===== src/rtl/booth_r4_mult.sv =====
// Radix-4 Booth multiplier with internal control FSM and Request/Done handshake.
// Optional macro BOOTH_UNSIGNED_EN adds a Signed port selecting zero/sign extension.
module booth_r4_mult #(
  parameter int N_LEN = 8
) (
  input  logic               Clock,
  input  logic               nReset,
  input  logic               Request,
  input  logic               Clear,
  input  logic [N_LEN-1:0]   op1,
  input  logic [N_LEN-1:0]   op2,
`ifdef BOOTH_UNSIGNED_EN
  input  logic               Signed,
`endif
  output logic               Ready,
  output logic               Done,
  output logic [2*N_LEN-1:0] Result
);

  localparam int YW = N_LEN + 2;
  localparam int AW = N_LEN + 4;
  localparam int K  = N_LEN / 2 + 1;
  localparam int CW = $clog2(K + 1);

  typedef enum logic [1:0] {
    S_IDLE,
    S_RUN,
    S_DONE
  } state_t;

  state_t state, state_nx;

  logic [AW-1:0] acc;
  logic [AW-1:0] m_reg;
  logic [YW-1:0] y_reg;
  logic          y_m1;
  logic [CW-1:0] cnt;

  logic          sgn;
  logic [AW-1:0] ext_m;
  logic [YW-1:0] ext_y;
  logic [2:0]    dig;
  logic [AW-1:0] pp;
  logic [AW-1:0] sum;
  logic [AW-1:0] acc_nx;
  logic [YW-1:0] y_nx;
  logic          last;
  logic          accept;

`ifdef BOOTH_UNSIGNED_EN
  assign sgn = Signed;
`else
  assign sgn = 1'b1;
`endif

  assign ext_m = {{(AW-N_LEN){sgn & op1[N_LEN-1]}}, op1};
  assign ext_y = {{2{sgn & op2[N_LEN-1]}}, op2};

  assign dig = {y_reg[1:0], y_m1};

  always_comb begin
    pp = '0;
    unique case (dig)
      3'b001, 3'b010: pp = m_reg;
      3'b011:         pp = m_reg << 1;
      3'b100:         pp = -(m_reg << 1);
      3'b101, 3'b110: pp = -m_reg;
      default:        pp = '0;
    endcase
  end

  // add, then shift {acc, y, y[-1]} right arithmetically by two
  assign sum    = acc + pp;
  assign acc_nx = {{2{sum[AW-1]}}, sum[AW-1:2]};
  assign y_nx   = {sum[1:0], y_reg[YW-1:2]};

  assign last   = (cnt == CW'(1));
  assign accept = (state == S_IDLE) && Request && !Clear;

  always_comb begin
    state_nx = state;
    unique case (state)
      S_IDLE:  if (Request) state_nx = S_RUN;
      S_RUN:   if (last) state_nx = S_DONE;
      S_DONE:  state_nx = S_IDLE;
      default: state_nx = S_IDLE;
    endcase
    if (Clear) state_nx = S_IDLE;
  end

  always_ff @(posedge Clock or negedge nReset) begin
    if (!nReset) begin
      state <= S_IDLE;
      Ready <= 1'b1;
      Done  <= 1'b0;
    end else begin
      state <= state_nx;
      Ready <= (state_nx == S_IDLE);
      Done  <= (state_nx == S_DONE);
    end
  end

  always_ff @(posedge Clock or negedge nReset) begin
    if (!nReset) begin
      acc    <= '0;
      m_reg  <= '0;
      y_reg  <= '0;
      y_m1   <= 1'b0;
      cnt    <= '0;
      Result <= '0;
    end else if (accept) begin
      acc   <= '0;
      m_reg <= ext_m;
      y_reg <= ext_y;
      y_m1  <= 1'b0;
      cnt   <= CW'(K);
    end else if (state == S_RUN && !Clear) begin
      acc   <= acc_nx;
      y_reg <= y_nx;
      y_m1  <= y_reg[1];
      cnt   <= cnt - CW'(1);
      if (last) Result <= {acc_nx[N_LEN-3:0], y_nx};
    end
  end

endmodule


===== config.mk =====
export PLATFORM = ihp-sg13g2
export DESIGN_NAME = booth_r4_mult
export DESIGN_NICKNAME = d
export VERILOG_FILES = /design/src/rtl/booth_r4_mult.sv
export SDC_FILE = /design/constraint.sdc
export NUM_CORES = 1
export LEC_CHECK = 0
export ABC_AREA = 1
export BUFFER_PORTS_ARGS = -buffer_cell sg13g2_buf_2
export CAP_MARGIN = 20
export CORE_AREA = 18 18 113 116
export CTS_CLUSTER_DIAMETER = 30
export DETAILED_ROUTE_END_ITERATION = 10
export DIE_AREA = 0 0 131 134
export GPL_ROUTABILITY_DRIVEN = 0
export PLACE_DENSITY = 0.84
export SYNTH_ARGS = -nofsm -noshare
export SYNTH_HDL_FRONTEND = slang
export SYNTH_SLANG_ARGS = --single-unit
export TNS_END_PERCENT = 1

===== constraint.sdc =====
create_clock -name Clock -period 2.3 [get_ports Clock]
set_clock_uncertainty 0.2 [all_clocks]
set_input_delay 0.23 -clock Clock [delete_from_list [all_inputs] [get_ports Clock]]
set_output_delay 0.23 -clock Clock [all_outputs]
set_load 0.01 [all_outputs]

After elaboration in Yosys (flattened, before gate mapping):

Cells that the tools add are included.

* output and inout bits: 18
* word-level logic and storage cells: 46
* flip-flop bits (word level): 54
* input port bits: 20

* equality and inequality tests: 9
* $add $sub $neg: 4
* reduce and logical (&&, ||, !) cells: 10
* bitwise operators: 1
* mux-type cells: 13

Operator list (count)
* $pmux W12 S4: 1
* $mux W12: 2
* $neg A12 Y12: 2
* $mux W10: 2
* $add A12 B12 Y12: 1
* $eq A3 B3 Y1 const B: 3
* $eq A3 B1 Y1 const B: 2
* $eq A3 B2 Y1 const B: 2
* $mux W2: 3
* $mux W3: 2
* $logic_not A2 Y1: 2
* $pmux W2 S2: 1
* $reduce_or A2 Y1: 2
* $logic_and A1 B1 Y1: 3
* $reduce_and A3 Y1: 1
* $sub A3 B1 Y3 const B: 1
* $eq A2 B1 Y1 const B: 1
* $eq A2 B2 Y1 const B: 1
* $mux W1: 2
* $reduce_bool A2 Y1: 1
* $logic_not A1 Y1: 1
* $not A1 Y1: 1

Logic depth before layout (Yosys ltp):

* depth in word-level cells: 6
* mapped depth: 22
* depth with buffers taken out: 22

Worst setup path before layout:

OpenSTA, ideal clock, no wires.

* kind: register to register
* start point: register y_m1
* end point: register acc[10]
* library setup time: 0.118 ns
* data required time: 1.982 ns
* period minus slack after synthesis: 1.783 ns
* path slack: 0.517 ns
* path buffers: 0
* arrival: 1.465 ns
* stages on the path, launching flop included: 22
* cells stage by stage: dfrbpq_1 nand2_2 nand3_1 inv_2 nand2_2 nand3_1 xnor2_1 nand2_1 nand2_2 nand2_2 nand2_2 nand2_2 nand2_2 nand2_2 nand2_2 nand2_2 nand3_1 nand3_1 nand3_1 nand2_1 nand2_2 nand2_1

* word-level cells in the longest chain between the ends: 6
* elaborated cells on any way between the ends: 12
* those cells by class: 1 x add/sub; 6 x eq/ne; 3 x mux; 2 x reduce/logical

Ends and longest elaborated chain
* start: declaration: line 36 `logic y_m1;`
* start signal: assignment: line 120 `y_m1 <= y_reg[1];`
* $eq A3 B3 Y1 (tied with other cells): line 63 `unique case (dig)`
* $reduce_or A2 Y1: line 63
* $pmux W12 S4 (*): line 63
* $add A12 B12 Y12 (*): line 73 `assign sum = acc + pp;`
* $mux W12 (*): line 117 `end else if (state == S_RUN && !Clear) begin`
* $mux W12 (*): line 111 `end else if (accept) begin`
* end signal: assignment: line 118 `acc <= acc_nx;`
* end: declaration: line 33 `logic [AW-1:0] acc;`

Mark *: on every way between the ends. The rest lies on a longest branch, timed or not. The select of a mux whose other input is x is not followed.
A chain may end at the register's enable or synchronous reset.

Final worst setup path:

* start point: register y_m1
* end point: register acc[7]

The elaborated chain is that of the path after synthesis.

==> impl_metrics.py <==
metrics = {
    "run_status": {
        "run_status": "completed",
    },
    "final_layout": {
        "drive_gt1_frac": 0.195,
        "fillCellCount": 481,
        "nets": 375,
        "multi_input_area_um2": 2010,
        "largest_register_ffs": 16,
        "final_cell_mix": "nand2_1 (61), dfrbpq_1 (50), buf_2 (37)",
        "layout_commonest_cell": "nand2_1",
        "regArea_um2": 2450,
        "antenna_cells": 0,
        "syn2layout_area_growth_pct": 16.2,
    },
    "floorplan": {
        "die_area_um2": 17600,
        "die_h_um": 134,
        "rows": 25,
        "core_area_um2": 8940,
        "start_util": 0.525,
        "io_pins": 38,
        "nWellTaps": 0,
        "die_w_um": 131,
    },
    "synthesis": {
        "synth_nets": 305,
        "yosysWarnings": 1,
        "netlist_instances": 285,
        "synth_cell_type_count": 24,
        "synth_area_um2": 4690,
        "ys_seq_area_frac": 0.522,
        "synth.avg_cell_area_um2": 16.5,
        "ys_ff_latch": 50,
        "synth_top_flop_cell": "dfrbpq_1",
    },
    "timing": {
        "min_period_over_period": 0.881,
        "period_needed_ns": 2.03,
        "setup_tns_ns": 0,
        "max_slew.worst_pin.slew_ns": 0.221,
        "setup_ws_ns": 0.273,
        "relSlewSlack": 0.912,
        "drv_fanout": 0,
        "slew_viol_final": 0,
        "setup_viol": 0,
        "finalHoldViolations": 0,
        "clock.fmax_mhz": 493,
        "grt_setup_unrepaired": "no",
    },
    "cts": {
        "cts_setup_buffers": 0,
        "h-tree-depth": 3,
        "cts_tree": "built",
        "cts_buffer_depth": 2,
        "cts_buffers": 9,
        "clock_latency_ns": 0.23,
        "root_buffer": "buf_4",
        "post_cts_resized": 0,
        "path_clk_slew_ns": 0.05,
        "postCtsHoldBufs": 12,
        "cts.sinks": 50,
    },
    "critical_path": {
        "max_stage_delay_ns": 0.26,
        "critPathMaxFanout": 7,
        "r2r_start": "y_m1",
        "ff2ff_path_depth": 19,
        "worstPathRequired_ns": 2.22,
        "cp_num_buf_inv": 1,
        "crit_top_cell": "nand2_2",
        "worstSetupPathType": "flop to flop",
        "timing.rr.end": "acc[7]",
        "r2r_slack_ns": 0.27,
        "crit_chain": "nand2_2, nand3_1, inv_2, nand2_1, nand4_1, xnor2_1, nand2_2, nand2_2, nand2_2, nand2_2, nand2_2, nand2_2, nand2_2, nand3_1, nand3_1, nand3_1, nand2_1, nand2_2, nand2_1",
        "critPathTopFamily": "simple AND/OR/NAND/NOR gates",
        "startpoint_type": "flop",
        "crit_path_end_kind": "flop",
        "crit_arrival_ns": 1.95,
        "crit_slowest_cell": "dfrbpq_1",
    },
    "routing": {
        "drt-pass1-iter-count": 4,
        "via_count": 2128,
        "vias_per_cell": 5.93,
        "drc": 0,
        "drt_wl_total_um": 8060,
        "avgRoutedWirePerCell_um": 22.4,
        "ant_nets": 0,
        "initialDrtViolationCount": 65,
    },
    "placement": {
        "pre_cts_ws_ns": 0.309,
        "dp_hpwl_um": 6230,
        "io_buffers": 37,
    },
    "pwr": {
        "peakVddDrop_uv": 4460,
        "p_leak_nw": 247,
        "p_per_area_nw_per_um2": 557,
    },
    "global_routing": {
        "grt_pass1_wl_um": 13100,
        "grt_antenna_before_repair": 0,
        "gr-total-overflow": 0,
        "grt_util_metal4": 0,
        "gr-usage-all-layers": 0.0673,
        "metal2_usage": 0.187,
        "top_usage_layer": "Metal2",
        "grt_pass1_vias": 2229,
        "grt_max_degree": 9,
        "grt.metal3_usage": 0.0953,
    },
    "min_path": {
        "hp-start": "op2[5]",
        "whs_path_depth": 3,
        "min_to": "y_reg[5]",
        "hold_class": "input port to flop",
    },
    "job": {
        "cap_violations": 0,
    },
}
[power breakdown]
group	internal (mW)	switching (mW)	total [mW]
Clock	0.152	0.191	0.344
Combinational	0.424	0.530	0.955
Sequential	1.59	0.148	1.74
[cell families after synthesis]
logic type / count (synthesis) / share of synthesized area
AO/OA/AOI/OAI: 48 / 0.100
XOR/XNOR: 23 / 0.0711
buffers and inverters: 37 / 0.0499
flip-flops: 50 / 0.522
multiplexers: 14 / 0.0541
AND/OR/NAND/NOR: 113 / 0.203
[tightest hold or removal path: stages]
cell and delay, ns:
buf_2 0.05, a22oi_1 0.05, o21ai_1 0.05
[how the worst max path moves through the flow]
stage          startpoint      end  slack [ns]  cells after the start
3_5_place_dp         y_m1   acc[7]        0.31                     20
5_1_grt          y_reg[1]  acc[10]        0.04                     22
3_3_place_gp         y_m1  acc[10]        0.37                     20
2_1_floorplan        y_m1  acc[10]        0.52                     21
4_1_cts              y_m1   acc[7]        0.29                     20
6_report             y_m1   acc[7]        0.27                     19
[area by class of cell]
class                           instances  share of cell area
Inverter                               30              0.0323
Multi-Input combinational cell        198               0.369
Sequential cell                        50               0.449
Clock inverter                          6             0.00599
Clock buffer                            9              0.0240
Timing Repair Buffer                   66               0.120
[Yosys cell counts, types with 3 or more instances]
cell type,count,area [um2]
nand3_1,11,99.8
a22oi_1,13,141
nor2b_1,5,45.4
inv_1,25,136
nor2_1,8,58.1
o21ai_1,29,263
nand2_1,61,443
nor3_1,4,36.3
nor2_2,3,32.7
inv_2,4,29.0
xor2_1,10,145
buf_1,6,43.5
a21oi_1,4,36.3
xnor2_1,13,189
mux2_1,14,254
nand3b_1,3,38.1
dfrbpq_1,50,2450
nand2_2,14,152
[layer usage]
metal | up-vias | wire length [um]
Metal3 | 36 | 3320
Metal2 | 971 | 4540
Metal1 | 1121 | -
Metal4 | 0 | 195
Metal5 | - | 0
[stage by stage]
| step | hold WS, ns | std cells | power (mW) | utilization | cell area (um2) |
|---|---|---|---|---|---|
| 6_report | 0.0166 | 359 | 3.04 | 0.610 | 5450 |
| 5_1_grt | 0.000277 | 359 | 3.22 | 0.610 | 5450 |
| 4_1_cts | 0.00512 | 359 | 3.05 | 0.610 | 5450 |
| 3_5_place_dp | 0.0823 | 332 | 2.69 | 0.570 | 5090 |
| 3_3_place_gp | 0.0793 | 332 | 2.66 | 0.570 | 5090 |
| 2_1_floorplan | 0.0768 | 285 | 2.40 | - | 4690 |
Note: power is estimated with default switching activity, not from simulation.
